The PDK used here is IHP SG13G2 with a modified .lib file: the timing, capacitance and power values were changed, while the .lef, .gds and wire RC files are unchanged. All results below are for the modified .lib, and differ from what the original PDK gives.

==> src/rtl/delay_frame_dispatcher_if.sv <==
// Byte-stream input and delay-RAM write-port bundle for delay_frame_dispatcher.
// NUM_CH and ADDR_W here must match the values given to the dispatcher.
interface delay_frame_dispatcher_if #(
  parameter int NUM_CH = 4,
  parameter int ADDR_W = 11
);
  logic [7:0]               rx_data;
  logic                     rx_valid;
  logic [4:0]               ga;
  logic [NUM_CH-1:0]        wr_en;
  logic [NUM_CH*ADDR_W-1:0] wr_addr;
  logic [NUM_CH*24-1:0]     wr_data;
  logic                     frame_ok;
  logic                     frame_err;
  logic [1:0]               err_code;
  logic [15:0]              ok_cnt;
  logic [15:0]              err_cnt;

  // Byte source and RAM observer side
  modport master (
    output rx_data, rx_valid, ga,
    input  wr_en, wr_addr, wr_data, frame_ok, frame_err, err_code, ok_cnt, err_cnt
  );

  // Dispatcher side
  modport slave (
    input  rx_data, rx_valid, ga,
    output wr_en, wr_addr, wr_data, frame_ok, frame_err, err_code, ok_cnt, err_cnt
  );
endinterface

==> src/rtl/delay_frame_dispatcher.sv <==
// Parses 11-byte delay frames (EB 9C, 8 payload bytes, checksum) and writes the
// 24-bit delay word into one of NUM_CH delay RAMs at a per-port running address.
// Frames are only acted upon when the key and the board slot (derived from the
// geographic address) match; a port-0xF, zero-delay frame rewinds all addresses.
module delay_frame_dispatcher #(
  parameter int          NUM_CH      = 4,
  parameter int          ADDR_W      = 11,
  parameter int          TIMEOUT_CYC = 100000,
  parameter logic [31:0] FRAME_KEY   = 32'h02002000
) (
  input logic clk,
  input logic rst,
  delay_frame_dispatcher_if.slave bus
);

  localparam int IDLE_W = $clog2(TIMEOUT_CYC + 1);

  typedef enum logic [1:0] {IDLE, HEAD1, PAYLOAD, CSUM} state_e;

  state_e              state_q, state_d;
  logic [2:0]          byteIdx_q, byteIdx_d;
  logic [63:0]         payload_q, payload_d;
  logic [7:0]          sum_q, sum_d;
  logic [IDLE_W-1:0]   idleCnt_q, idleCnt_d;
  logic [3:0]          slotMap_q, slotMap_d;

  logic                okEvt, errEvt, doWrite, doClear;
  logic [1:0]          errCause;
  logic [7:0]          sumFinal;

  logic [31:0]         keyField;
  logic [3:0]          slotField, portField;
  logic [23:0]         delayField;

  logic [NUM_CH-1:0]        wrEn_q;
  logic [NUM_CH*ADDR_W-1:0] wrAddr_q;
  logic [NUM_CH*24-1:0]     wrData_q;
  logic                     frameOk_q, frameErr_q;
  logic [1:0]               errCode_q;
  logic [15:0]              okCnt_q, errCnt_q;
  logic [ADDR_W-1:0]        addrCnt_q [NUM_CH];

  assign keyField   = payload_q[63:32];
  assign slotField  = payload_q[31:28];
  assign portField  = payload_q[27:24];
  assign delayField = payload_q[23:0];

  // Map the geographic address onto the crate slot number this board answers to
  always_comb begin
    slotMap_d = 4'd0;
    if (bus.ga >= 5'd2 && bus.ga <= 5'd8) begin
      slotMap_d = 4'(bus.ga - 5'd1);
    end else if (bus.ga >= 5'd10 && bus.ga <= 5'd17) begin
      slotMap_d = 4'(bus.ga - 5'd2);
    end
  end

  // Frame parser: header hunt, payload capture, checksum evaluation and idle timeout
  always_comb begin
    state_d   = state_q;
    byteIdx_d = byteIdx_q;
    payload_d = payload_q;
    sum_d     = sum_q;
    idleCnt_d = '0;
    okEvt     = 1'b0;
    errEvt    = 1'b0;
    errCause  = 2'b00;
    doWrite   = 1'b0;
    doClear   = 1'b0;
    sumFinal  = sum_q + bus.rx_data;

    case (state_q)
      IDLE: begin
        if (bus.rx_valid && bus.rx_data == 8'hEB) begin
          state_d = HEAD1;
          sum_d   = 8'hEB;
        end
      end
      HEAD1: begin
        if (bus.rx_valid) begin
          if (bus.rx_data == 8'h9C) begin
            state_d   = PAYLOAD;
            byteIdx_d = 3'd0;
            sum_d     = sumFinal;
          end else if (bus.rx_data == 8'hEB) begin
            sum_d = 8'hEB;
          end else begin
            state_d  = IDLE;
            errEvt   = 1'b1;
            errCause = 2'b01;
          end
        end
      end
      PAYLOAD: begin
        if (bus.rx_valid) begin
          payload_d[{byteIdx_q, 3'b000} +: 8] = bus.rx_data;
          sum_d = sumFinal;
          if (byteIdx_q == 3'd7) begin
            state_d = CSUM;
          end else begin
            byteIdx_d = byteIdx_q + 3'd1;
          end
        end
      end
      CSUM: begin
        if (bus.rx_valid) begin
          state_d = IDLE;
          if (sumFinal == 8'h00) begin
            okEvt = 1'b1;
            if (keyField == FRAME_KEY && slotField == slotMap_q) begin
              if (portField == 4'hF && delayField == 24'd0) begin
                doClear = 1'b1;
              end else if (int'(portField) < NUM_CH) begin
                doWrite = 1'b1;
              end
            end
          end else begin
            errEvt   = 1'b1;
            errCause = 2'b10;
          end
        end
      end
      default: state_d = IDLE;
    endcase

    // A byte arriving on the very cycle the limit is reached still wins
    if (state_q != IDLE && !bus.rx_valid) begin
      if (idleCnt_q == IDLE_W'(TIMEOUT_CYC - 1)) begin
        state_d  = IDLE;
        errEvt   = 1'b1;
        errCause = 2'b11;
      end else begin
        idleCnt_d = idleCnt_q + 1'b1;
      end
    end
  end

  // Parser state and registered slot map
  always_ff @(posedge clk or posedge rst) begin
    if (rst) begin
      state_q   <= IDLE;
      byteIdx_q <= 3'd0;
      payload_q <= 64'd0;
      sum_q     <= 8'd0;
      idleCnt_q <= '0;
      slotMap_q <= 4'd0;
    end else begin
      state_q   <= state_d;
      byteIdx_q <= byteIdx_d;
      payload_q <= payload_d;
      sum_q     <= sum_d;
      idleCnt_q <= idleCnt_d;
      slotMap_q <= slotMap_d;
    end
  end

  // Result pulses, sticky error cause and saturating frame counters
  always_ff @(posedge clk or posedge rst) begin
    if (rst) begin
      frameOk_q  <= 1'b0;
      frameErr_q <= 1'b0;
      errCode_q  <= 2'b00;
      okCnt_q    <= 16'd0;
      errCnt_q   <= 16'd0;
    end else begin
      frameOk_q  <= okEvt;
      frameErr_q <= errEvt;
      if (errEvt) begin
        errCode_q <= errCause;
      end
      if (okEvt && okCnt_q != 16'hFFFF) begin
        okCnt_q <= okCnt_q + 16'd1;
      end
      if (errEvt && errCnt_q != 16'hFFFF) begin
        errCnt_q <= errCnt_q + 16'd1;
      end
    end
  end

  // Per-port write strobes and running RAM addresses; data/address hold between writes
  always_ff @(posedge clk or posedge rst) begin
    if (rst) begin
      wrEn_q   <= '0;
      wrAddr_q <= '0;
      wrData_q <= '0;
      for (int p = 0; p < NUM_CH; p++) begin
        addrCnt_q[p] <= '0;
      end
    end else begin
      for (int p = 0; p < NUM_CH; p++) begin
        wrEn_q[p] <= 1'b0;
        if (doClear) begin
          addrCnt_q[p] <= '0;
        end else if (doWrite && int'(portField) == p) begin
          wrEn_q[p]                     <= 1'b1;
          wrAddr_q[p*ADDR_W +: ADDR_W]  <= addrCnt_q[p];
          wrData_q[p*24 +: 24]          <= delayField;
          addrCnt_q[p]                  <= addrCnt_q[p] + 1'b1;
        end
      end
    end
  end

  assign bus.wr_en     = wrEn_q;
  assign bus.wr_addr   = wrAddr_q;
  assign bus.wr_data   = wrData_q;
  assign bus.frame_ok  = frameOk_q;
  assign bus.frame_err = frameErr_q;
  assign bus.err_code  = errCode_q;
  assign bus.ok_cnt    = okCnt_q;
  assign bus.err_cnt   = errCnt_q;

endmodule

==> src/flat_wrapper.sv <==
// flat-port wrapper written by rule: the top's interface ports become plain ports
module delay_frame_dispatcher_flat 
#(
  parameter int          NUM_CH      = 4,
  parameter int          ADDR_W      = 11,
  parameter int          TIMEOUT_CYC = 100000,
  parameter logic [31:0] FRAME_KEY   = 32'h02002000
)
  (clk, rst, bus_rx_data, bus_rx_valid, bus_ga, bus_wr_en, bus_wr_addr, bus_wr_data, bus_frame_ok, bus_frame_err, bus_err_code, bus_ok_cnt, bus_err_cnt);
  delay_frame_dispatcher_if #(.NUM_CH(NUM_CH), .ADDR_W(ADDR_W)) bus_i ();
  input logic clk;
  input logic rst;
  input wire logic [$bits(bus_i.rx_data)-1:0] bus_rx_data;
  input wire logic [$bits(bus_i.rx_valid)-1:0] bus_rx_valid;
  input wire logic [$bits(bus_i.ga)-1:0] bus_ga;
  output wire logic [$bits(bus_i.wr_en)-1:0] bus_wr_en;
  output wire logic [$bits(bus_i.wr_addr)-1:0] bus_wr_addr;
  output wire logic [$bits(bus_i.wr_data)-1:0] bus_wr_data;
  output wire logic [$bits(bus_i.frame_ok)-1:0] bus_frame_ok;
  output wire logic [$bits(bus_i.frame_err)-1:0] bus_frame_err;
  output wire logic [$bits(bus_i.err_code)-1:0] bus_err_code;
  output wire logic [$bits(bus_i.ok_cnt)-1:0] bus_ok_cnt;
  output wire logic [$bits(bus_i.err_cnt)-1:0] bus_err_cnt;
  assign bus_i.rx_data = bus_rx_data;
  assign bus_i.rx_valid = bus_rx_valid;
  assign bus_i.ga = bus_ga;
  assign bus_wr_en = bus_i.wr_en;
  assign bus_wr_addr = bus_i.wr_addr;
  assign bus_wr_data = bus_i.wr_data;
  assign bus_frame_ok = bus_i.frame_ok;
  assign bus_frame_err = bus_i.frame_err;
  assign bus_err_code = bus_i.err_code;
  assign bus_ok_cnt = bus_i.ok_cnt;
  assign bus_err_cnt = bus_i.err_cnt;
  delay_frame_dispatcher #(.NUM_CH(NUM_CH), .ADDR_W(ADDR_W), .TIMEOUT_CYC(TIMEOUT_CYC), .FRAME_KEY(FRAME_KEY)) u_core (.clk(clk), .rst(rst), .bus(bus_i));
endmodule
==> config.mk <==
export PLATFORM = ihp-sg13g2
export DESIGN_NAME = delay_frame_dispatcher_flat
export DESIGN_NICKNAME = d
export VERILOG_FILES = /design/src/rtl/delay_frame_dispatcher_if.sv /design/src/rtl/delay_frame_dispatcher.sv /design/src/flat_wrapper.sv
export SDC_FILE = /design/constraint.sdc
export NUM_CORES = 1
export LEC_CHECK = 0
export ABC_CLOCK_PERIOD_IN_PS = 13100
export BUFFER_PORTS_ARGS = -buffer_cell sg13g2_buf_2
export CORE_MARGIN = 20
export CORE_UTILIZATION = 35
export DETAILED_ROUTE_END_ITERATION = 7
export LIB_FILES = /design/modified/sg13g2_stdcell_typ_1p20V_25C.lib
export PLACE_DENSITY = 0.61
export SYNTH_ARGS = -nofsm -noshare
export SYNTH_HDL_FRONTEND = slang
export SYNTH_SLANG_ARGS = --single-unit
==> constraint.sdc <==
create_clock -name clk -period 13.1 [get_ports clk]
set_input_delay 2.62 -clock clk [delete_from_list [all_inputs] [get_ports clk]]
set_output_delay 2.62 -clock clk [all_outputs]
set_load 0.05 [all_outputs]
==> ihp-sg13g2_excerpts/config.mk <==
# Excerpt of ihp-sg13g2/config.mk
# The design's config.mk overrides what is set with ?=.
export DONT_USE_CELLS += \
sg13g2_lgcp_1 \
sg13g2_sighold \
sg13g2_slgcp_1 \
sg13g2_dfrbp_2
export CORE_MARGIN ?= 17.5
export PLACE_DENSITY ?= 0.65
export MIN_ROUTING_LAYER    ?= Metal2
export MAX_ROUTING_LAYER    ?= Metal5
==> ihp-sg13g2_excerpts/tech.lef <==
# Excerpt of ihp-sg13g2/lef/sg13g2_tech.lef
LAYER Metal2
  TYPE ROUTING ;
  DIRECTION VERTICAL ;
  PITCH 0.48 ;
  WIDTH 0.20 ;
END Metal2
LAYER Metal3
  TYPE ROUTING ;
  DIRECTION HORIZONTAL ;
  PITCH 0.42 ;
  WIDTH 0.20 ;
END Metal3
LAYER Metal4
  TYPE ROUTING ;
  DIRECTION VERTICAL ;
  PITCH 0.48 ;
  WIDTH 0.20 ;
END Metal4
LAYER Metal5
  TYPE ROUTING ;
  DIRECTION HORIZONTAL ;
  PITCH 0.42 ;
  WIDTH 0.20 ;
END Metal5
# Excerpt of ihp-sg13g2/lef/sg13g2_stdcell.lef
SITE CoreSite
  CLASS CORE ;
  SIZE 0.48 BY 3.78 ;
END CoreSite
==> ihp-sg13g2_excerpts/setRC.tcl <==
# Excerpt of ihp-sg13g2/setRC.tcl
# kohm/um and pF/um, for estimates until the routed wires are extracted.
set_layer_rc -layer Metal2 -resistance 2.53519E-03 -capacitance 1.69121E-04
set_layer_rc -layer Metal3 -resistance 1.54329E-03 -capacitance 1.82832E-04
set_layer_rc -layer Metal4 -resistance 6.31424E-04 -capacitance 1.66454E-04
set_layer_rc -layer Metal5 -resistance 6.84051E-04 -capacitance 8.57431E-05
set_wire_rc -signal -resistance 2.07259E-03 -capacitance 1.73072E-04
set_wire_rc -clock -resistance 2.48603E-03 -capacitance 1.44812E-04
==> ihp-sg13g2_excerpts/modified/cells.lib <==
/* Modified .lib (not the original IHP SG13G2 values) */
/* An excerpt, not the whole library; the values are the modified ones that the flow read. It holds,
   for a selection of cell families, the type with the most total area after synthesis of the first
   run. It also covers part of the worst setup path after layout of the first run. Some of that
   path's arcs have their delay table, with only the index points near the path's slews and loads.
   Where several tables fit an arc's edges, the slowest sets its delay; tables that set no delay on
   this path are left out. The other tables are samples, cut to their first index points. Other
   cells, attributes and tables are omitted. */
/* /design/modified/sg13g2_stdcell_typ_1p20V_25C.lib (modified) */
library (sg13g2_stdcell_typ_1p20V_25C) {
  delay_model : table_lookup;
  capacitive_load_unit (1,pf);
  leakage_power_unit : "1pW";
  time_unit : "1ns";
  voltage_unit : "1V";
  input_threshold_pct_fall : 50;
  input_threshold_pct_rise : 50;
  nom_voltage : 1.2;
  output_threshold_pct_fall : 50;
  output_threshold_pct_rise : 50;
  slew_lower_threshold_pct_fall : 20;
  slew_lower_threshold_pct_rise : 20;
  slew_upper_threshold_pct_fall : 80;
  slew_upper_threshold_pct_rise : 80;
  power_lut_template (POWER_7x7ds1) {
    variable_1 : input_transition_time;
    variable_2 : total_output_net_capacitance;
  }
  lu_table_template (TIMING_DELAY_7x7ds1) {
    variable_1 : input_net_transition;
    variable_2 : total_output_net_capacitance;
  }
  power_lut_template (passive_POWER_7x1ds1) {
    variable_1 : input_transition_time;
  }
  cell (sg13g2_a21o_1) {
    area : 12.7008;
    cell_leakage_power : 139.3;
    pin (X) {
      direction : "output";
      function : "((A1*A2)+B1)";
    }
    pin (A1) {
      direction : "input";
      capacitance : 0.00361438;
      rise_capacitance : 0.00360427;
      fall_capacitance : 0.0036245;
    }
    pin (A2) {
      direction : "input";
      capacitance : 0.00373376;
      rise_capacitance : 0.00379235;
      fall_capacitance : 0.00367516;
    }
    pin (B1) {
      direction : "input";
      capacitance : 0.00350007;
      rise_capacitance : 0.00358563;
      fall_capacitance : 0.00341452;
    }
  }
  cell (sg13g2_a221oi_1) {
    area : 14.5152;
    pin (Y) {
      direction : "output";
      function : "!((A1*A2)+(B1*B2)+C1)";
      timing () {
        related_pin : "A1";
        timing_sense : negative_unate;
        timing_type : combinational;
        when : "(A2 * B1 * !B2 * !C1)";
        cell_rise (TIMING_DELAY_7x7ds1) {
          index_1 ("0.0186, 0.0966, 0.174");
          index_2 ("0.039, 0.0648");
          values ( \
            "0.302546, 0.45675", \
            "0.323485, 0.478451", \
            "0.339292, 0.494136" \
          );
        }
      }
    }
    pin (A1) {
      direction : "input";
      capacitance : 0.00394551;
      rise_capacitance : 0.00391186;
      fall_capacitance : 0.00397916;
    }
    pin (A2) {
      direction : "input";
      capacitance : 0.00399329;
      rise_capacitance : 0.00405751;
      fall_capacitance : 0.00392907;
    }
    pin (B1) {
      direction : "input";
      capacitance : 0.00388962;
      rise_capacitance : 0.00387856;
      fall_capacitance : 0.00390069;
    }
    pin (B2) {
      direction : "input";
      capacitance : 0.00401738;
      rise_capacitance : 0.00410338;
      fall_capacitance : 0.0039314;
    }
    pin (C1) {
      direction : "input";
      capacitance : 0.00379835;
      rise_capacitance : 0.00390138;
      fall_capacitance : 0.00369531;
    }
  }
  cell (sg13g2_and4_1) {
    area : 14.5152;
    cell_leakage_power : 100.26;
    pin (X) {
      direction : "output";
      function : "(A*B*C*D)";
      timing () {
        related_pin : "A";
        timing_sense : positive_unate;
        timing_type : combinational;
        cell_rise (TIMING_DELAY_7x7ds1) {
          index_1 ("0.0186, 0.0966");
          index_2 ("0.001, 0.0234");
          values ( \
            "0.102405, 0.176985", \
            "0.129474, 0.204672" \
          );
        }
      }
    }
    pin (A) {
      direction : "input";
      capacitance : 0.00334138;
      rise_capacitance : 0.00332252;
      fall_capacitance : 0.00336023;
    }
    pin (B) {
      direction : "input";
      capacitance : 0.00351906;
      rise_capacitance : 0.00356767;
      fall_capacitance : 0.00347045;
    }
    pin (C) {
      direction : "input";
      capacitance : 0.00351258;
      rise_capacitance : 0.00357431;
      fall_capacitance : 0.00345085;
    }
    pin (D) {
      direction : "input";
      capacitance : 0.0035238;
      rise_capacitance : 0.00359884;
      fall_capacitance : 0.00344875;
    }
  }
  cell (sg13g2_buf_2) {
    area : 9.072;
    pin (X) {
      direction : "output";
      function : "A";
      timing () {
        related_pin : "A";
        timing_sense : positive_unate;
        timing_type : combinational;
        cell_rise (TIMING_DELAY_7x7ds1) {
          index_1 ("0.0186, 0.0966");
          index_2 ("0.001, 0.0468");
          values ( \
            "0.0616751, 0.138822", \
            "0.102859, 0.181195" \
          );
        }
      }
    }
    pin (A) {
      direction : "input";
      capacitance : 0.00337885;
      rise_capacitance : 0.00343527;
      fall_capacitance : 0.00332242;
    }
  }
  cell (sg13g2_buf_8) {
    area : 23.5872;
    cell_leakage_power : 547.225;
    pin (X) {
      direction : "output";
      function : "A";
    }
    pin (A) {
      direction : "input";
      capacitance : 0.0110499;
      rise_capacitance : 0.0112344;
      fall_capacitance : 0.0108653;
    }
  }
  cell (sg13g2_dfrbpq_1) {
    area : 48.9888;
    cell_leakage_power : 561.568;
    pin (Q) {
      direction : "output";
      function : "IQ";
      timing () {
        related_pin : "CLK";
        timing_sense : non_unate;
        timing_type : rising_edge;
        cell_rise (TIMING_DELAY_7x7ds1) {
          index_1 ("0.0186, 0.0966");
          index_2 ("0.001, 0.0234, 0.039");
          values ( \
            "0.175069, 0.248143, 0.296657", \
            "0.217149, 0.290866, 0.33951" \
          );
        }
      }
    }
    pin (CLK) {
      direction : "input";
      capacitance : 0.0034621;
      rise_capacitance : 0.00371169;
      fall_capacitance : 0.00317091;
      internal_power () {
        rise_power (passive_POWER_7x1ds1) {
          index_1 ("0.0186, 0.0966, 0.174");
          values ( \
            "0.00596527, 0.00575667, 0.00577093" \
          );
        }
      }
    }
    pin (D) {
      direction : "input";
      capacitance : 0.00177452;
      rise_capacitance : 0.00176191;
      fall_capacitance : 0.00178715;
    }
    pin (RESET_B) {
      direction : "input";
      capacitance : 0.00635832;
      rise_capacitance : 0.00637074;
      fall_capacitance : 0.00634798;
    }
    ff (IQ,IQN) {
      clear : "RESET_B'";
      clocked_on : "CLK";
      next_state : "D";
    }
  }
  cell (sg13g2_inv_1) {
    area : 5.4432;
    cell_leakage_power : 40.322;
    pin (Y) {
      direction : "output";
      function : "!(A)";
      timing () {
        related_pin : "A";
        timing_sense : negative_unate;
        timing_type : combinational;
        cell_rise (TIMING_DELAY_7x7ds1) {
          index_1 ("0.0186, 0.0966");
          index_2 ("0.001, 0.0234, 0.039");
          values ( \
            "0.0238551, 0.0984804, 0.148639", \
            "0.0462067, 0.14776, 0.199917" \
          );
        }
      }
    }
    pin (A) {
      direction : "input";
      capacitance : 0.00321154;
      rise_capacitance : 0.0032695;
      fall_capacitance : 0.0031536;
    }
  }
  cell (sg13g2_mux2_1) {
    area : 18.144;
    cell_leakage_power : 169.974;
    pin (X) {
      direction : "output";
      function : "(!S*A0)+(S*A1)";
      timing () {
        related_pin : "S";
        timing_sense : negative_unate;
        timing_type : combinational;
        when : "(A0 * !A1)";
        cell_rise (TIMING_DELAY_7x7ds1) {
          index_1 ("0.174, 0.3294");
          index_2 ("0.001, 0.0234");
          values ( \
            "0.128875, 0.181559", \
            "0.151216, 0.203948" \
          );
        }
      }
      internal_power () {
        related_pin : "S";
        rise_power (POWER_7x7ds1) {
          index_1 ("0.0186, 0.0966, 0.174");
          index_2 ("0.001, 0.0234, 0.039");
          values ( \
            "0.00807833, 0.00841706, 0.00844153", \
            "0.00799703, 0.00831859, 0.00837057", \
            "0.00796926, 0.00822781, 0.00828263" \
          );
        }
      }
    }
    pin (A0) {
      direction : "input";
      capacitance : 0.00386496;
      rise_capacitance : 0.00392398;
      fall_capacitance : 0.00380593;
    }
    pin (A1) {
      direction : "input";
      capacitance : 0.00400961;
      rise_capacitance : 0.00406839;
      fall_capacitance : 0.00395082;
    }
    pin (S) {
      direction : "input";
      capacitance : 0.00701993;
      rise_capacitance : 0.00708426;
      fall_capacitance : 0.0069556;
    }
  }
  cell (sg13g2_nand2_1) {
    area : 7.2576;
    cell_leakage_power : 98.3072;
    pin (Y) {
      direction : "output";
      function : "!(A*B)";
    }
    pin (A) {
      direction : "input";
      capacitance : 0.00352083;
      rise_capacitance : 0.00357172;
      fall_capacitance : 0.00346995;
    }
    pin (B) {
      direction : "input";
      capacitance : 0.00363331;
      rise_capacitance : 0.00377716;
      fall_capacitance : 0.00348944;
    }
  }
  cell (sg13g2_nand4_1) {
    area : 10.8864;
    pin (Y) {
      direction : "output";
      function : "!(A*B*C*D)";
      timing () {
        related_pin : "A";
        timing_sense : negative_unate;
        timing_type : combinational;
        cell_fall (TIMING_DELAY_7x7ds1) {
          index_1 ("0.0186, 0.0966");
          index_2 ("0.0648, 0.108, 0.18");
          values ( \
            "0.572203, 0.917793, 1.4929", \
            "0.607126, 0.952831, 1.52839" \
          );
        }
      }
    }
    pin (A) {
      direction : "input";
      capacitance : 0.00350266;
      rise_capacitance : 0.00354101;
      fall_capacitance : 0.00346429;
    }
    pin (B) {
      direction : "input";
      capacitance : 0.00367261;
      rise_capacitance : 0.00379052;
      fall_capacitance : 0.0035547;
    }
    pin (C) {
      direction : "input";
      capacitance : 0.00369547;
      rise_capacitance : 0.00382887;
      fall_capacitance : 0.00356206;
    }
    pin (D) {
      direction : "input";
      capacitance : 0.00365919;
      rise_capacitance : 0.00380795;
      fall_capacitance : 0.00351045;
    }
  }
  cell (sg13g2_nor2_1) {
    area : 7.2576;
    cell_leakage_power : 100.337;
    pin (Y) {
      direction : "output";
      function : "!(A+B)";
      timing () {
        related_pin : "A";
        timing_sense : negative_unate;
        timing_type : combinational;
        cell_rise (TIMING_DELAY_7x7ds1) {
          index_1 ("0.0186, 0.0966");
          index_2 ("0.001, 0.0234, 0.039");
          values ( \
            "0.0276856, 0.114125, 0.173379", \
            "0.043303, 0.134666, 0.19412" \
          );
        }
      }
    }
    pin (A) {
      direction : "input";
      capacitance : 0.00352719;
      rise_capacitance : 0.00349413;
      fall_capacitance : 0.00356025;
    }
    pin (B) {
      direction : "input";
      capacitance : 0.00338611;
      rise_capacitance : 0.00347161;
      fall_capacitance : 0.00330059;
    }
  }
  cell (sg13g2_o21ai_1) {
    area : 9.072;
    cell_leakage_power : 127.906;
    pin (Y) {
      direction : "output";
      function : "!((A1+A2)*B1)";
      timing () {
        related_pin : "A2";
        timing_sense : negative_unate;
        timing_type : combinational;
        cell_rise (TIMING_DELAY_7x7ds1) {
          index_1 ("0.0186, 0.0966");
          index_2 ("0.001, 0.0234, 0.039, 0.0648");
          values ( \
            "0.0532203, 0.196891, 0.2946, 0.456008", \
            "0.0799866, 0.229313, 0.327342, 0.488857" \
          );
        }
      }
    }
    pin (A1) {
      direction : "input";
      capacitance : 0.00451788;
      rise_capacitance : 0.004642;
      fall_capacitance : 0.00439375;
    }
    pin (A2) {
      direction : "input";
      capacitance : 0.0044764;
      rise_capacitance : 0.0047269;
      fall_capacitance : 0.0042259;
    }
    pin (B1) {
      direction : "input";
      capacitance : 0.0043009;
      rise_capacitance : 0.00442149;
      fall_capacitance : 0.00418032;
    }
  }
  cell (sg13g2_or3_1) {
    area : 12.7008;
    cell_leakage_power : 156.061;
    pin (X) {
      direction : "output";
      function : "(A+B+C)";
      timing () {
        related_pin : "A";
        timing_sense : positive_unate;
        timing_type : combinational;
        cell_rise (TIMING_DELAY_7x7ds1) {
          index_1 ("0.0186, 0.0966, 0.174");
          index_2 ("0.001, 0.0234, 0.039");
          values ( \
            "0.0768221, 0.157314, 0.209329", \
            "0.125476, 0.206438, 0.258405", \
            "0.158554, 0.240816, 0.292738" \
          );
        }
      }
    }
    pin (A) {
      direction : "input";
      capacitance : 0.00290554;
      rise_capacitance : 0.00291739;
      fall_capacitance : 0.0028937;
    }
    pin (B) {
      direction : "input";
      capacitance : 0.00283095;
      rise_capacitance : 0.00287211;
      fall_capacitance : 0.00278979;
    }
    pin (C) {
      direction : "input";
      capacitance : 0.00269145;
      rise_capacitance : 0.00279932;
      fall_capacitance : 0.00258359;
    }
  }
  cell (sg13g2_xnor2_1) {
    area : 14.5152;
    cell_leakage_power : 239.563;
    pin (Y) {
      direction : "output";
      function : "!(A^B)";
      timing () {
        related_pin : "A";
        timing_sense : non_unate;
        timing_type : combinational;
        cell_rise (TIMING_DELAY_7x7ds1) {
          index_1 ("0.0186, 0.0966, 0.174");
          index_2 ("0.001, 0.0234, 0.039");
          values ( \
            "0.0511323, 0.17523, 0.259766", \
            "0.0770215, 0.205468, 0.290346", \
            "0.0931044, 0.231585, 0.317196" \
          );
        }
      }
      internal_power () {
        related_pin : "B";
        rise_power (POWER_7x7ds1) {
          index_1 ("0.0186, 0.0966, 0.174");
          index_2 ("0.001, 0.0234");
          values ( \
            "0.00509098, 0.00506982", \
            "0.00487518, 0.00497608", \
            "0.00487875, 0.004985" \
          );
        }
      }
    }
    pin (A) {
      direction : "input";
      capacitance : 0.00635262;
      rise_capacitance : 0.00639013;
      fall_capacitance : 0.00631512;
    }
    pin (B) {
      direction : "input";
      capacitance : 0.00574979;
      rise_capacitance : 0.00577386;
      fall_capacitance : 0.00572572;
    }
  }
}
# results with the modified .lib
After elaboration in Yosys (flattened, before gate mapping):

Index checks and enable logic that the tools add are counted.

* mux-type cells: 72
* add/subtract/negate cells: 12
* equality and inequality tests: 21
* $lt $le $gt $ge: 5
* bitwise logic cells: 1
* reduce and logical (&&, ||, !) cells: 31
* shifts and indexed selects: 2

Operator list (number)
* $mux 11: 8
* $bwmux 64: 1
* $shift 8x8->64 const A: 1
* $shiftx 8x8->64: 1
* $add 11x1->11 const B: 4
* $mux 8: 5
* $mux 17: 2
* $add 16x1->16 const B: 2
* $eq 32x26->1 const B: 1
* $ne 16x16->1 const B: 2
* $mux 1: 30
* $mux 2: 15
* $logic_not 24->1: 1
* $pmux 8 s3: 1
* $add 17x1->17 const B: 1
* $eq 17x17->1 const B: 1
* $eq 8x8->1 const B: 2
* $logic_and 1x1->1: 12
* $mux 3: 4
* $reduce_bool 2->1: 6
* $reduce_and 2->1: 5
* $reduce_and 5->1: 2
* $add 8x8->8: 1
* $eq 4x3->1 const B: 2
* 29 further kinds: 34

* register bits after elaboration: 322
* word-level logic and storage cells: 168

Longest topological paths before layout:

Gate-level depths: netlist of the first run.

* depth after elaboration: 10
* mapped depth: 14

Worst setup path after synthesis of the first run:

Ideal clock, no wire load.

* path type: input port to flip-flop
* start: in bus_rx_data[1]
* end: reg u_core.okCnt_q[10] (netlist: u_core.bus.ok_cnt[10])
* buffers on the path: 4
* setup slack: 8.746 ns
* data required time: 12.954 ns
* cell stages on the path: 13
* arrival time: 4.209 ns
* cell sequence: buf_8 > a22oi_1 > o21ai_1 > a21oi_1 > a221oi_1 > buf_2 > mux2_1 > a21o_1 > buf_8 > or4_1 > buf_2 > nor3_1 > xor2_1

* cells in the longest elaborated chain, start to end: 6

Ends and longest elaborated chain
* start: declaration: line flat_wrapper.sv:13 `input wire logic [$bits(bus_i.rx_data)-1:0] bus_rx_data;`
* $add 8x8->8: line delay_frame_dispatcher.sv:70 `sumFinal = sum_q + bus.rx_data;`
* $logic_not 8->1: line delay_frame_dispatcher.sv:108 `if (sumFinal == 8'h00) begin`
* $mux 1: line delay_frame_dispatcher.sv:108
* $mux 1: line delay_frame_dispatcher.sv:106 `if (bus.rx_valid) begin`
* $mux 1: line delay_frame_dispatcher.sv:72 `case (state_q)`
* $logic_and 1x1->1: line delay_frame_dispatcher.sv:171 `if (okEvt && okCnt_q != 16'hFFFF) begin`
* end signal: assignment: line delay_frame_dispatcher.sv:172 `okCnt_q <= okCnt_q + 16'd1;`
* end: declaration: line delay_frame_dispatcher.sv:40 `logic [15:0] okCnt_q, errCnt_q;`

Every way passes these cells.
A chain may end at the register's enable or synchronous reset.

Worst setup path after layout of the first run:

* start: in bus_rx_data[0]
* end: reg u_core.wrData_q[73] (netlist: u_core.bus.wr_data[73])

* cells in the longest elaborated chain, start to end: 7

Ends and longest elaborated chain
* $add 8x8->8 (*): line delay_frame_dispatcher.sv:70
* $logic_not 8->1 (*): line delay_frame_dispatcher.sv:108
* $mux 1: line delay_frame_dispatcher.sv:108
* $mux 1: line delay_frame_dispatcher.sv:106
* $mux 1: line delay_frame_dispatcher.sv:72
* $logic_and 1x1->1 / $not 1->1 (equally long branches)
* $reduce_and 2->1 (no source line) (*)
* end signal: indexed assignment: line delay_frame_dispatcher.sv:197 `wrData_q[p*24 +: 24] <= delayField;`
* end: declaration: line delay_frame_dispatcher.sv:37 `logic [NUM_CH*24-1:0] wrData_q;`

Every way passes the cells marked *; elsewhere a longest branch is shown, timed or not.

Cells and area after synthesis of the first run, for the excerpt's cell types:

Cells by type
* dfrbpq_1: number 322, area 15774.4 µm²
* mux2_1: number 202, area 3665.1 µm²
* xnor2_1: number 46, area 667.7 µm²
* nor2_1: number 88, area 638.7 µm²
* buf_8: number 20, area 471.7 µm²
* o21ai_1: number 46, area 417.3 µm²
* nand2_1: number 52, area 377.4 µm²
* inv_1: number 52, area 283.0 µm²
* nand4_1: number 25, area 272.2 µm²
* a21o_1: number 18, area 228.6 µm²
* and4_1: number 13, area 188.7 µm²
* or3_1: number 7, area 88.9 µm²
* a221oi_1: number 6, area 87.1 µm²
* buf_2: number 7, area 63.5 µm²
* other types (20): number 321, area 3269.2 µm²
* all cells: number 1225, area 26493.5 µm²

Worst setup path after layout of the first run, arc by arc:

Extracted parasitics: loads include the wires, and delays are computed at the effective capacitance, not at the whole load.

* path type: input port to flip-flop
* input arrival: 2.6200 ns

Arc by arc
* buf_2: pins A->X, transitions rise->rise, input wire delay 0.0000 ns, slew at the input 0.0001 ns, load 0.0373 pF, arc delay 0.1120 ns, output arrival 2.7320 ns
* a22oi_1: pins B1->Y, transitions rise->fall, input wire delay 0.0016 ns, slew at the input 0.0931 ns, load 0.0118 pF, arc delay 0.0775 ns, output arrival 2.8111 ns
* o21ai_1: pins A2->Y, transitions fall->rise, input wire delay 0.0001 ns, slew at the input 0.0836 ns, load 0.0372 pF, arc delay 0.3103 ns, output arrival 3.1215 ns
* a21oi_1: pins A1->Y, transitions rise->fall, input wire delay 0.0008 ns, slew at the input 0.3525 ns, load 0.0204 pF, arc delay 0.1744 ns, output arrival 3.2967 ns
* a221oi_1: pins A1->Y, transitions fall->rise, input wire delay 0.0002 ns, slew at the input 0.1350 ns, load 0.0453 pF, arc delay 0.3682 ns, output arrival 3.6651 ns
* mux2_1: pins S->X, transitions rise->fall, input wire delay 0.0015 ns, slew at the input 0.4150 ns, load 0.0129 pF, arc delay 0.2059 ns, output arrival 3.8725 ns
* nand2_2: pins B->Y, transitions fall->rise, input wire delay 0.0002 ns, slew at the input 0.0482 ns, load 0.0107 pF, arc delay 0.0502 ns, output arrival 3.9229 ns
* nand4_1: pins A->Y, transitions rise->fall, input wire delay 0.0002 ns, slew at the input 0.0400 ns, load 0.0744 pF, arc delay 0.6582 ns, output arrival 4.5812 ns
* buf_1: pins A->X, transitions fall->fall, input wire delay 0.0007 ns, slew at the input 0.8329 ns, load 0.0511 pF, arc delay 0.3477 ns, output arrival 4.9296 ns
* buf_1: pins A->X, transitions fall->fall, input wire delay 0.0017 ns, slew at the input 0.1851 ns, load 0.0504 pF, arc delay 0.2485 ns, output arrival 5.1799 ns
* buf_1: pins A->X, transitions fall->fall, input wire delay 0.0008 ns, slew at the input 0.1772 ns, load 0.0649 pF, arc delay 0.2820 ns, output arrival 5.4626 ns
* mux2_1: pins S->X, transitions fall->rise, input wire delay 0.0006 ns, slew at the input 0.2250 ns, load 0.0030 pF, arc delay 0.1408 ns, output arrival 5.6041 ns

* arrival time: 5.6042 ns
* data required time: 13.3784 ns
* setup slack: 7.7742 ns

# results with the modified .lib
==> reports/metrics.yaml, run 1 <==
critical_path:
  startpoint: "bus_rx_data[0]"
  worst-endpoint-required_ps: 13380
  rr_startpoint: "u_core.sum_q[1]"
  crit_chain: "buf_2 -> a22oi_1 -> o21ai_1 -> a21oi_1 -> a221oi_1 -> mux2_1 -> nand2_2 -> nand4_1 -> buf_1 -> buf_1 -> buf_1 -> mux2_1"
  cp.arrival_ps: 5600
  crit_fanout: 8
  timing.rr.end: "u_core.bus.wr_data[73]"
  crit_top_cell: "buf_1"
  crit_path_end: "u_core.bus.wr_data[73]"
  rrSetupSlack_ps: 9720
  cpPeakStageDelay_ps: 660
  startpoint_type: "input port"
  slowest_stage: "nand4_1"
  endpoint_kind: "flip-flop"
  reg2regPathDepth: 11
  path_class: "input port to flip-flop"
route:
  metal4_length_microns: 466
  drtPass1Iterations: 4
  num_vias: 9496
  wl_microns: 52100
  drc: 0
  drt-vias-per-instance: 6.36
  wl_metal2_microns: 26400
  wire_per_inst_microns: 34.9
  drtIter0Drc: 415
  wl_metal3_microns: 25200
  detail-route-antenna-nets: 0
synthesis:
  synthTopCellsByArea: "dfrbpq_1 (60%), mux2_1 (14%), xnor2_1 (2.5%), nor2_1 (2.4%), xor2_1 (1.9%)"
  yosys.area.top_type: "dfrbpq_1"
  synth_common_cells: "dfrbpq_1 (322), mux2_1 (202), nor2_1 (88)"
  synth-compound-area-share: 0.0393
  ys_seq_elements: 322
  synth-simple-area-share: 0.130
  synth_nets: 1241
  postSynthAreaPerCell_sq_um: 21.6
  seq_area_frac_synth: 0.595
  synth_cells: 1225
  synth_mux_area_frac: 0.138
  synth_comb_area_leader: "multiplexers"
  ys.flop_type: "dfrbpq_1"
  synth_xor_area_frac: 0.0438
  netlist_area_sq_mm: 0.0265
  synth.most_common_cell: "dfrbpq_1"
  yosysTopAreaCellShare: 0.595
  yosys.cell_types.count: 34
  yosys_warnings: 1
cts:
  cts_tree: "built"
  clk_pin_slew_ps: 30
  clockRootBuffer: "buf_8"
  clock_latency_ps: 410
  clockBufferDepth: 3
  hold_buffers: 0
  htree_levels: 3
  clock-sinks: 322
  cts_buffers: 50
  post_cts_resized: 0
  postCtsSetupBuffers: 0
sta:
  drv_slew: 0
  finClkSkew_ps: 7.93
  period_minus_slack_ps: 5330
  fin_crit_sh: 0.407
  finalSetupViolCount: 0
  max_slew_margin: 0.659
  fmax_ghz: 0.188
  grt_setup_unrepaired: "false"
  final.setup.tns_ps: 0
  fanout_violations: 0
  finalHoldViolCount: 0
  tightest_slew_ps: 856
place:
  dpl.hpwl_microns: 40100
  portBuffers: 195
  place_congestion: 0.502
  dpl_cell_area_sq_mm: 0.0280
grt:
  antenna_found_initial: 0
  grt_pass1_wl_microns: 77500
  grt_use_total: 0.0678
  grt-ovfl-total: 0
  grt_pass1_vias: 10100
  grt_max_degree: 9
die:
  die_w_microns: 315
  rows: 72
  pin_count: 196
  dieArea_sq_mm: 0.0993
  die_h_microns: 315
  nWellTaps: 0
  core_area_sq_mm: 0.0747
  start_util: 0.355
layout:
  stdcell_area_sq_mm: 0.0304
  layout.nets: 1503
  fin_util: 0.407
  drive_gt1_frac: 0.175
  fillers: 4409
  syn2layout_area_growth_pct: 14.7
  antenna-diode-count: 0
pwr:
  irDropWorstVdd_mv: 0.919
  leakagePower_nw: 3340
  powerDensity_mw_per_mm2: 56.6
hold_path:
  min_path_type: "flip-flop to flip-flop"
flow_run:
  drv_cap: 0
run_status:
  status: "finished, final reports clean"
## cells in the final DEF (no fill, tap or decap), types with 2 or more instances in the layout
| cell | count |
|---|---|
| dfrbpq_1 | 322 |
| nand2_2 | 3 |
| o21ai_1 | 46 |
| inv_1 | 52 |
| nand3_1 | 38 |
| xnor2_1 | 46 |
| nor4_2 | 2 |
| mux2_1 | 202 |
| a21oi_1 | 20 |
| buf_8 | 9 |
| nor2b_1 | 19 |
| nand2b_1 | 11 |
| nor4_1 | 32 |
| and2_1 | 14 |
| nand3b_1 | 11 |
| buf_16 | 49 |
| nor3_1 | 35 |
| xor2_1 | 34 |
| nand2_1 | 52 |
| buf_1 | 114 |
| nor2_1 | 88 |
| nand4_1 | 25 |
| and3_1 | 7 |
| or4_1 | 5 |
| buf_2 | 195 |
| a221oi_1 | 6 |
| or3_1 | 7 |
| a21oi_2 | 2 |
| a21o_1 | 18 |
| or2_1 | 5 |
| and4_1 | 13 |
| a22oi_1 | 9 |
## metrics by stage
step / setup WS, ps / std cells / hold slack [ps] / total power [mW]
after floorplan: 2250 / 1225 / 299 / 0.960
after global placement: 7480 / 1435 / 300 / 0.994
after detailed placement: 7390 / 1435 / 304 / 0.997
after CTS: 7820 / 1493 / 314 / 1.73
after global routing: 7610 / 1493 / 331 / 1.79
final: 7770 / 1493 / 308 / 1.72
## final cells by class
type | count | area, sq um | area share
clock buffers | 58 | 2430 | 0.0801
inverters | 52 | 283 | 0.00931
multi-input cells | 752 | 9300 | 0.306
flip-flops and latches | 322 | 15800 | 0.519
repair buffers | 309 | 2600 | 0.0854
## cells by family after synthesis
logic type | count (synthesis)
flip-flops | 322
AO/OA/AOI/OAI | 101
AND/OR/NAND/NOR | 369
buffers and inverters | 151
XOR/XNOR | 80
multiplexers | 202
## critical path, delay by kind of cell
family | cells | cell delay, ps
buffers and inverters | 4 | 990
AO/OA/AOI/OAI | 4 | 930
AND/OR/NAND/NOR | 2 | 710
multiplexers | 2 | 350
## worst min path at each step
stage / from / to / slack, ps / cells past startpoint
2_1_floorplan: u_core.addrCnt_q[41] / u_core.addrCnt_q[41] / 300 / 2
3_3_place_gp: u_core.bus.wr_addr[11] / u_core.bus.wr_addr[11] / 300 / 1
3_5_place_dp: u_core.bus.wr_addr[33] / u_core.bus.wr_addr[33] / 300 / 1
4_1_cts: u_core.bus.wr_addr[33] / u_core.bus.wr_addr[33] / 310 / 1
5_1_grt: u_core.payload_q[59] / u_core.payload_q[59] / 330 / 1
6_report: u_core.bus.wr_addr[11] / u_core.bus.wr_addr[11] / 310 / 1
## power breakdown
part,internal [mW],switching (mW),total (mW)
sequential,0.759,0.0861,0.845
combinational,0.0467,0.0951,0.142
clock,0.377,0.351,0.732
total,1.18,0.533,1.72
## sequential cells by signal (all words and copies together), names as in the netlist
signal,cells
u_core.bus.frame_err,1
u_core.bus.frame_ok,1
u_core.byteIdx_q,3
u_core.idleCnt_q,17
u_core.bus.err_cnt,16
u_core.bus.err_code,2
u_core.bus.wr_data,96
u_core.bus.wr_addr,44
u_core.slotMap_q,4
u_core.state_q,2
u_core.payload_q,64
u_core.bus.wr_en,4
u_core.bus.ok_cnt,16
u_core.sum_q,8
u_core.addrCnt_q,44
## layer usage
metal,share of wire,GRT usage
Metal5,0,0
Metal4,0.0089,0
Metal3,0.48,0.118
Metal2,0.51,0.157
No activity file was read; power rests on OpenSTA's default activity.
==> inputs of run 2 (changes only) <==
--- a/config.mk
+++ b/config.mk
@@ -5,7 +5,7 @@
 export SDC_FILE = /design/constraint.sdc
 export NUM_CORES = 1
 export LEC_CHECK = 0
-export ABC_CLOCK_PERIOD_IN_PS = 13100
+export ABC_CLOCK_PERIOD_IN_PS = 5450
 export BUFFER_PORTS_ARGS = -buffer_cell sg13g2_buf_2
 export CORE_MARGIN = 20
 export CORE_UTILIZATION = 35
==> constraint.sdc (replaced) <==
create_clock -name clk -period 5.45 [get_ports clk]
set_input_delay 1.09 -clock clk [delete_from_list [all_inputs] [get_ports clk]]
set_output_delay 1.09 -clock clk [all_outputs]
set_load 0.05 [all_outputs]
# results with the modified .lib
==> run 2 against run 1 <==
- non-clock buffer count increased by 2
- global-route usage hardly changed
- die area is the same
- setup slack lost 5600 ps
- register-to-register slack worse by 7100 ps
- worst hold slack improved by 1.6 ps
- clock skew increased by 2.6 ps
- cell count grew 0.13%
- sequential power is 140% higher
- via count is 1.3% higher
- design area grew 0.10%
- critical path type unchanged
- critical endpoint is now u_core.bus.wr_data[11]
- largest cell class unchanged
==> reports/metrics.yaml, run 2 (synthesis results as in run 1) <==
sta:
  fanout_violations: 0  # unchanged
  tightest_slew_ps: 830  # was 856 ps
  drv_slew: 0  # unchanged
  finClkSkew_ps: 10.6  # was 7.93 ps
  timing.hold.ws_ps: 310  # was 308 ps
  setup_ws_ps: 2220  # was 7770 ps
  finalHoldViolCount: 0  # unchanged
  max_slew_margin: 0.669  # was 0.659
  grt_setup_unrepaired: "false"  # unchanged
  fmax_ghz: 0.309
  final.setup.tns_ps: 0  # unchanged
  finalSetupViolCount: 0  # unchanged
  period_minus_slack_ps: 3230
  fin_crit_sh: 0.593
layout:
  fillers: 4396  # was 4,409
  antenna-diode-count: 0  # unchanged
  layout.nets: 1505  # was 1,503
  stdcell_area_sq_mm: 0.0304  # about the same
  largest_reg_flops: 96  # unchanged
  final_cell_mix: "dfrbpq_1 (322), mux2_1 (202), buf_2 (199), buf_1 (111), nor2_1 (88)"  # was dfrbpq_1 (322), mux2_1 (202), buf_2 (195), buf_1 (114), nor2_1 (88)
  syn2layout_area_growth_pct: 14.8  # was 14.7%
  drive_gt1_frac: 0.179  # was 0.175
  final_common_cell: "dfrbpq_1"  # unchanged
  fin_util: 0.407  # about the same
critical_path:
  slowest_stage: "nand4_1"  # unchanged
  worst-endpoint-required_ps: 5720  # was 13,380 ps
  rrSetupSlack_ps: 2640  # was 9720 ps
  cp.arrival_ps: 3500  # was 5600 ps
  crit_chain: "buf_2 -> buf_1 -> xor2_1 -> nand3_1 -> a221oi_1 -> o21ai_1 -> a21oi_2 -> buf_1 -> nand4_1 -> buf_4 -> buf_2 -> mux2_1"  # was buf_2 -> a22oi_1 -> o21ai_1 -> a21oi_1 -> a221oi_1 -> mux2_1 -> nand2_2 -> nand4_1 -> buf_1 -> buf_1 -> buf_1 -> mux2_1
  reg2regPathDepth: 10  # was 11
  rr_startpoint: "u_core.sum_q[1]"  # unchanged
  cpPeakStageDelay_ps: 590  # was 660 ps
  timing.rr.end: "u_core.bus.wr_data[11]"  # was u_core.bus.wr_data[73]
  startpoint_type: "input port"  # unchanged
  endpoint_kind: "flip-flop"  # unchanged
  crit_fanout: 8  # unchanged
  path_class: "input port to flip-flop"  # unchanged
place:
  dpl_cell_area_sq_mm: 0.0280  # about the same
  dpl.hpwl_microns: 40000  # was 40,100 microns
  place_congestion: 0.502  # about the same
  pre_cts_slack_ps: 1770  # was 7390 ps
  portBuffers: 195  # unchanged
route:
  detail-route-antenna-nets: 0  # unchanged
  drtIter0Drc: 358  # was 415
  wl_microns: 51600  # was 52,100 microns
  drc: 0  # unchanged
  wire_per_inst_microns: 34.5  # was 34.9 microns
  drtPass1Iterations: 5  # was 4
  num_vias: 9624  # was 9,496
  drt-vias-per-instance: 6.44  # was 6.36
hold_path:
  hp-start: "u_core.bus.wr_addr[33]"  # was u_core.bus.wr_addr[11]
  min_path_type: "flip-flop to flip-flop"  # unchanged
  hold_path_end: "u_core.bus.wr_addr[33]"  # was u_core.bus.wr_addr[11]
  worstHoldPathCells: 1  # unchanged
pwr:
  combPwrFrac: 0.082  # was 0.083
  leakagePower_nw: 3350  # was 3340 nW
  irDropWorstVdd_mv: 5.25  # was 0.919 mV
  power_frac_clock: 0.425  # was 0.426
  p_sw_frac: 0.309  # was 0.310
  p_switching_mw: 1.27  # was 533 uW
  intPower_mw: 2.84  # was 1.18 mW
  powerDensity_mw_per_mm2: 135  # was 56.6 mW/mm^2
  p_seq_frac: 0.493  # was 0.492
grt:
  grt_use_total: 0.0673  # was 0.0678
  grt_max_degree: 9  # unchanged
  grt-ovfl-total: 0  # unchanged
  antenna_found_initial: 0  # unchanged
  grt_pass1_vias: 10300  # was 10,100
  grt_pass1_wl_microns: 77400  # was 77,500 microns
cts:
  hold_buffers: 0  # unchanged
  cts_buffers: 50  # unchanged
  clockBufferDepth: 3  # unchanged
  clockRootBuffer: "buf_8"  # unchanged
  clock_latency_ps: 410  # about the same
  clk_pin_slew_ps: 30  # about the same
  htree_levels: 3  # unchanged
  postCtsSetupBuffers: 0  # unchanged
  clock-sinks: 322  # unchanged
  post_cts_resized: 0  # unchanged
  cts_tree: "built"  # unchanged
die:
  core_area_sq_mm: 0.0747  # unchanged
  die_h_microns: 315  # unchanged
  start_util: 0.355  # unchanged
  dieArea_sq_mm: 0.0993  # unchanged
  die_w_microns: 315  # unchanged
  rows: 72  # unchanged
  pin_count: 196  # unchanged
  nWellTaps: 0  # unchanged
flow_run:
  drv_cap: 0  # unchanged
run_status:
  status: "finished, final reports clean"  # unchanged
run 2: worst max-delay path, delay by kind of cell:
family / cells / cell delay, ps
muxes: 1 / 120
xor gates and xnor gates: 1 / 220
and+or+nand+nor: 2 / 720
buffers and inverters: 5 / 990
AOI/OAI and AO/OA: 3 / 350
run 2: worst max-delay path by stage:
stage	cells past startpoint	from	endpoint
after floorplan	1	rst	u_core.addrCnt_q[0]
after global placement	12	bus_rx_data[4]	u_core.bus.wr_data[10]
after detailed placement	12	bus_rx_data[4]	u_core.bus.wr_data[11]
after CTS	12	bus_rx_data[4]	u_core.bus.wr_data[11]
after global routing	12	bus_rx_data[4]	u_core.bus.wr_data[11]
final	12	bus_rx_data[4]	u_core.bus.wr_data[11]
run 2: cell type report:
type	count	area [sq um]	share of cell area
sequential	322	15800	0.519
timing repair buffer	311	2630	0.0863
multi-input combinational	752	9300	0.306
clock buffer	58	2430	0.0800
inverter	52	285	0.00936
run 2: metrics by stage:
step | std cells | power, mW
finish | 1495 | 4.12
global route | 1495 | 4.29
CTS | 1495 | 4.15
detailed placement | 1437 | 2.39
global placement | 1437 | 2.38
floorplan | 1225 | 2.28
run 2: metal layers:
layer	vias to the layer above	wire, microns	track usage
Metal3	97	24900	0.118
Metal5	-	0	0
Metal2	4514	26100	0.154
Metal1	5013	-	-
Metal4	0	654	0.000129
run 2: power by group through the flow:
stage | Sequential, mW | Clock [mW] | Combinational (mW)
finish | 2.03 | 1.75 | 0.338
global route | 2.06 | 1.86 | 0.376
CTS | 2.04 | 1.78 | 0.338
detailed placement | 2.05 | 0 | 0.337
global placement | 2.05 | 0 | 0.331
floorplan | 1.91 | 0 | 0.373
==> inputs of run 3 (changes only) <==
--- a/config.mk
+++ b/config.mk
@@ -5,13 +5,13 @@
 export SDC_FILE = /design/constraint.sdc
 export NUM_CORES = 1
 export LEC_CHECK = 0
-export ABC_CLOCK_PERIOD_IN_PS = 5450
+export ABC_CLOCK_PERIOD_IN_PS = 2940
 export BUFFER_PORTS_ARGS = -buffer_cell sg13g2_buf_2
 export CORE_MARGIN = 20
 export CORE_UTILIZATION = 35
 export DETAILED_ROUTE_END_ITERATION = 7
 export LIB_FILES = /design/modified/sg13g2_stdcell_typ_1p20V_25C.lib
-export PLACE_DENSITY = 0.61
+export PLACE_DENSITY = 0.63
 export SYNTH_ARGS = -nofsm -noshare
 export SYNTH_HDL_FRONTEND = slang
 export SYNTH_SLANG_ARGS = --single-unit
==> constraint.sdc (replaced) <==
create_clock -name clk -period 2.94 [get_ports clk]
set_input_delay 0.588 -clock clk [delete_from_list [all_inputs] [get_ports clk]]
set_output_delay 0.588 -clock clk [all_outputs]
set_load 0.05 [all_outputs]
# results with the modified .lib
==> run 3 against run 2 <==
- sequential share of layout area fell by 0.33 points
- non-clock buffer count rose by 22
- power up 86%
- wire length about the same
- design area is 0.64% higher
- cell count is 1.5% higher
- via count is 0.85% lower
- clock skew up 0.73 ps
- sequential cell count unchanged
- critical endpoint is now u_core.addrCnt_q[8]
- largest power group unchanged
==> reports/metrics.yaml, run 3 (synthesis results as in run 1) <==
grt:
  grt_use_total: 0.0670  # was 0.0673
  grt_pass1_wl_microns: 77400  # about the same
  grt_pass1_vias: 10200  # was 10,300
  grt_max_degree: 9  # unchanged
  grt-ovfl-total: 0  # unchanged
  antenna_found_initial: 0  # unchanged
critical_path:
  worst-endpoint-required_ps: 3210  # was 5720 ps
  timing.rr.end: "u_core.addrCnt_q[8]"  # was u_core.bus.wr_data[11]
  crit_top_cell: "buf_1"
  cpPeakStageDelay_ps: 330  # was 590 ps
  cp.arrival_ps: 2750  # was 3500 ps
  startpoint: "u_core.sum_q[1]"  # was bus_rx_data[4]
  rrSetupSlack_ps: 460  # was 2640 ps
  endpoint_kind: "flip-flop"  # unchanged
  crit_chain: "a22oi_1 -> o21ai_1 -> a21oi_1 -> a221oi_1 -> mux2_1 -> nand2_2 -> buf_1 -> buf_1 -> buf_1 -> nand2_2 -> or3_1 -> a21oi_1"  # was buf_2 -> buf_1 -> xor2_1 -> nand3_1 -> a221oi_1 -> o21ai_1 -> a21oi_2 -> buf_1 -> nand4_1 -> buf_4 -> buf_2 -> mux2_1
  slowest_stage: "dfrbpq_1"  # was nand4_1
  crit_fanout: 8  # unchanged
  reg2regPathDepth: 12  # was 10
  startpoint_type: "flip-flop"  # was input port
  crit_path_end: "u_core.addrCnt_q[8]"  # was u_core.bus.wr_data[11]
  rr_startpoint: "u_core.sum_q[1]"  # unchanged
  path_class: "flip-flop to flip-flop"  # was input port to flip-flop
sta:
  tightest_slew_ps: 631  # was 830 ps
  period_minus_slack_ps: 2480
  max_slew_margin: 0.748  # was 0.669
  fin_crit_sh: 0.844
  final.setup.tns_ps: 0  # unchanged
  fanout_violations: 0  # unchanged
  drv_slew: 0  # unchanged
  fmax_ghz: 0.403
  setup_ws_ps: 458  # was 2220 ps
  grt_setup_unrepaired: "false"  # unchanged
  finalHoldViolCount: 0  # unchanged
  finalSetupViolCount: 0  # unchanged
  finClkSkew_ps: 11.3  # was 10.6 ps
  timing.hold.ws_ps: 308  # was 310 ps
pwr:
  power_mw: 7.66  # was 4.12 mW
  p_seq_frac: 0.491  # was 0.493
  leakagePower_nw: 3330  # was 3350 nW
  p_sw_frac: 0.311  # was 0.309
  intPower_mw: 5.28  # was 2.84 mW
  irDropWorstVdd_mv: 3.93  # was 5.25 mV
  p_switching_mw: 2.38  # was 1.27 mW
  power_frac_clock: 0.426  # was 0.425
  combPwrFrac: 0.083  # was 0.082
  powerDensity_mw_per_mm2: 250  # was 135 mW/mm^2
cts:
  clk_pin_slew_ps: 30  # about the same
  hold_buffers: 0  # unchanged
  htree_levels: 3  # unchanged
  clock_latency_ps: 410  # about the same
  cts_buffers: 50  # unchanged
  cts_tree: "built"  # unchanged
  postCtsSetupBuffers: 0  # unchanged
  clockRootBuffer: "buf_8"  # unchanged
  clock-sinks: 322  # unchanged
  post_cts_resized: 0  # unchanged
  clockBufferDepth: 3  # unchanged
die:
  die_h_microns: 315  # unchanged
  core_area_sq_mm: 0.0747  # unchanged
  die_w_microns: 315  # unchanged
  rows: 72  # unchanged
  start_util: 0.355  # unchanged
  pin_count: 196  # unchanged
  dieArea_sq_mm: 0.0993  # unchanged
  nWellTaps: 0  # unchanged
route:
  drc: 0  # unchanged
  metal4_length_microns: 452  # was 654 microns
  wl_metal3_microns: 25300  # was 24,900 microns
  drtPass1Iterations: 4  # was 5
  num_vias: 9542  # was 9,624
  drt-vias-per-instance: 6.29  # was 6.44
  wire_per_inst_microns: 34.0  # was 34.5 microns
  wl_metal2_microns: 25900  # was 26,100 microns
  drtIter0Drc: 431  # was 358
  wl_microns: 51600  # about the same
  detail-route-antenna-nets: 0  # unchanged
layout:
  final_common_cell: "dfrbpq_1"  # unchanged
  layout.nets: 1527  # was 1,505
  stdcell_count: 1517  # was 1,495
  largest_reg_flops: 96  # unchanged
  fillers: 4378  # was 4,396
  syn2layout_area_growth_pct: 15.6  # was 14.8%
  antenna-diode-count: 0  # unchanged
  final_cell_mix: "dfrbpq_1 (322), buf_2 (205), mux2_1 (202), buf_1 (124), nor2_1 (88)"  # was dfrbpq_1 (322), mux2_1 (202), buf_2 (199), buf_1 (111), nor2_1 (88)
  drive_gt1_frac: 0.183  # was 0.179
place:
  dp.cells: 1459  # was 1,437
  portBuffers: 195  # unchanged
  place_congestion: 0.497  # was 0.502
  pre_cts_slack_ps: 162  # was 1770 ps
  dpl.hpwl_microns: 39600  # was 40,000 microns
flow_run:
  drv_cap: 0  # unchanged
hold_path:
  min_path_type: "flip-flop to flip-flop"  # unchanged
run_status:
  status: "finished, final reports clean"  # unchanged
[run 3: power groups by stage]
stage | Combinational [mW] | Clock (mW) | Sequential (mW)
3_3_place_gp | 0.627 | 0 | 3.80
5_1_grt | 0.709 | 3.47 | 3.81
6_report | 0.639 | 3.26 | 3.76
4_1_cts | 0.640 | 3.30 | 3.77
2_1_floorplan | 0.691 | 0 | 3.52
3_5_place_dp | 0.637 | 0 | 3.80
[run 3: how the worst min path moves through the flow]
stage | startpoint | endpoint | slack, ps | cells past startpoint
floorplan | u_core.addrCnt_q[41] | u_core.addrCnt_q[41] | 300 | 2
global placement | u_core.bus.wr_addr[33] | u_core.bus.wr_addr[33] | 300 | 1
detailed placement | u_core.bus.err_code[0] | u_core.bus.err_code[0] | 300 | 1
CTS | u_core.bus.wr_addr[33] | u_core.bus.wr_addr[33] | 310 | 1
global route | u_core.bus.err_code[0] | u_core.bus.err_code[0] | 330 | 1
finish | u_core.bus.wr_addr[33] | u_core.bus.wr_addr[33] | 310 | 1
[run 3: critical path, delay by kind of cell, from the launching register on]
kind,cells,cell delay [ps]
simple gates,3,420
compound gates,5,910
mux,1,190
flops,1,330
buf+inv,3,500
[run 3: area by class of cell]
class                   instances  area, sq um  area share
clock buffers                  58         2430      0.0795
inverters                      52          288     0.00942
multi-input cells             752         9300       0.304
flip-flops and latches        322        15800       0.515
repair buffers                333         2820      0.0920
[run 3: through the flow]
stage,util,cell area [sq um]
floorplan,-,26500
global placement,0.377,28200
detailed placement,0.377,28200
CTS,0.410,30600
global route,0.410,30600
finish,0.410,30600
[run 3: metal layers]
metal,vias up,GRT usage,part of all wire
Metal1,5062,-,-
Metal2,4404,0.153,0.50
Metal3,76,0.118,0.49
Metal4,0,0,0.0088
Metal5,-,0,0
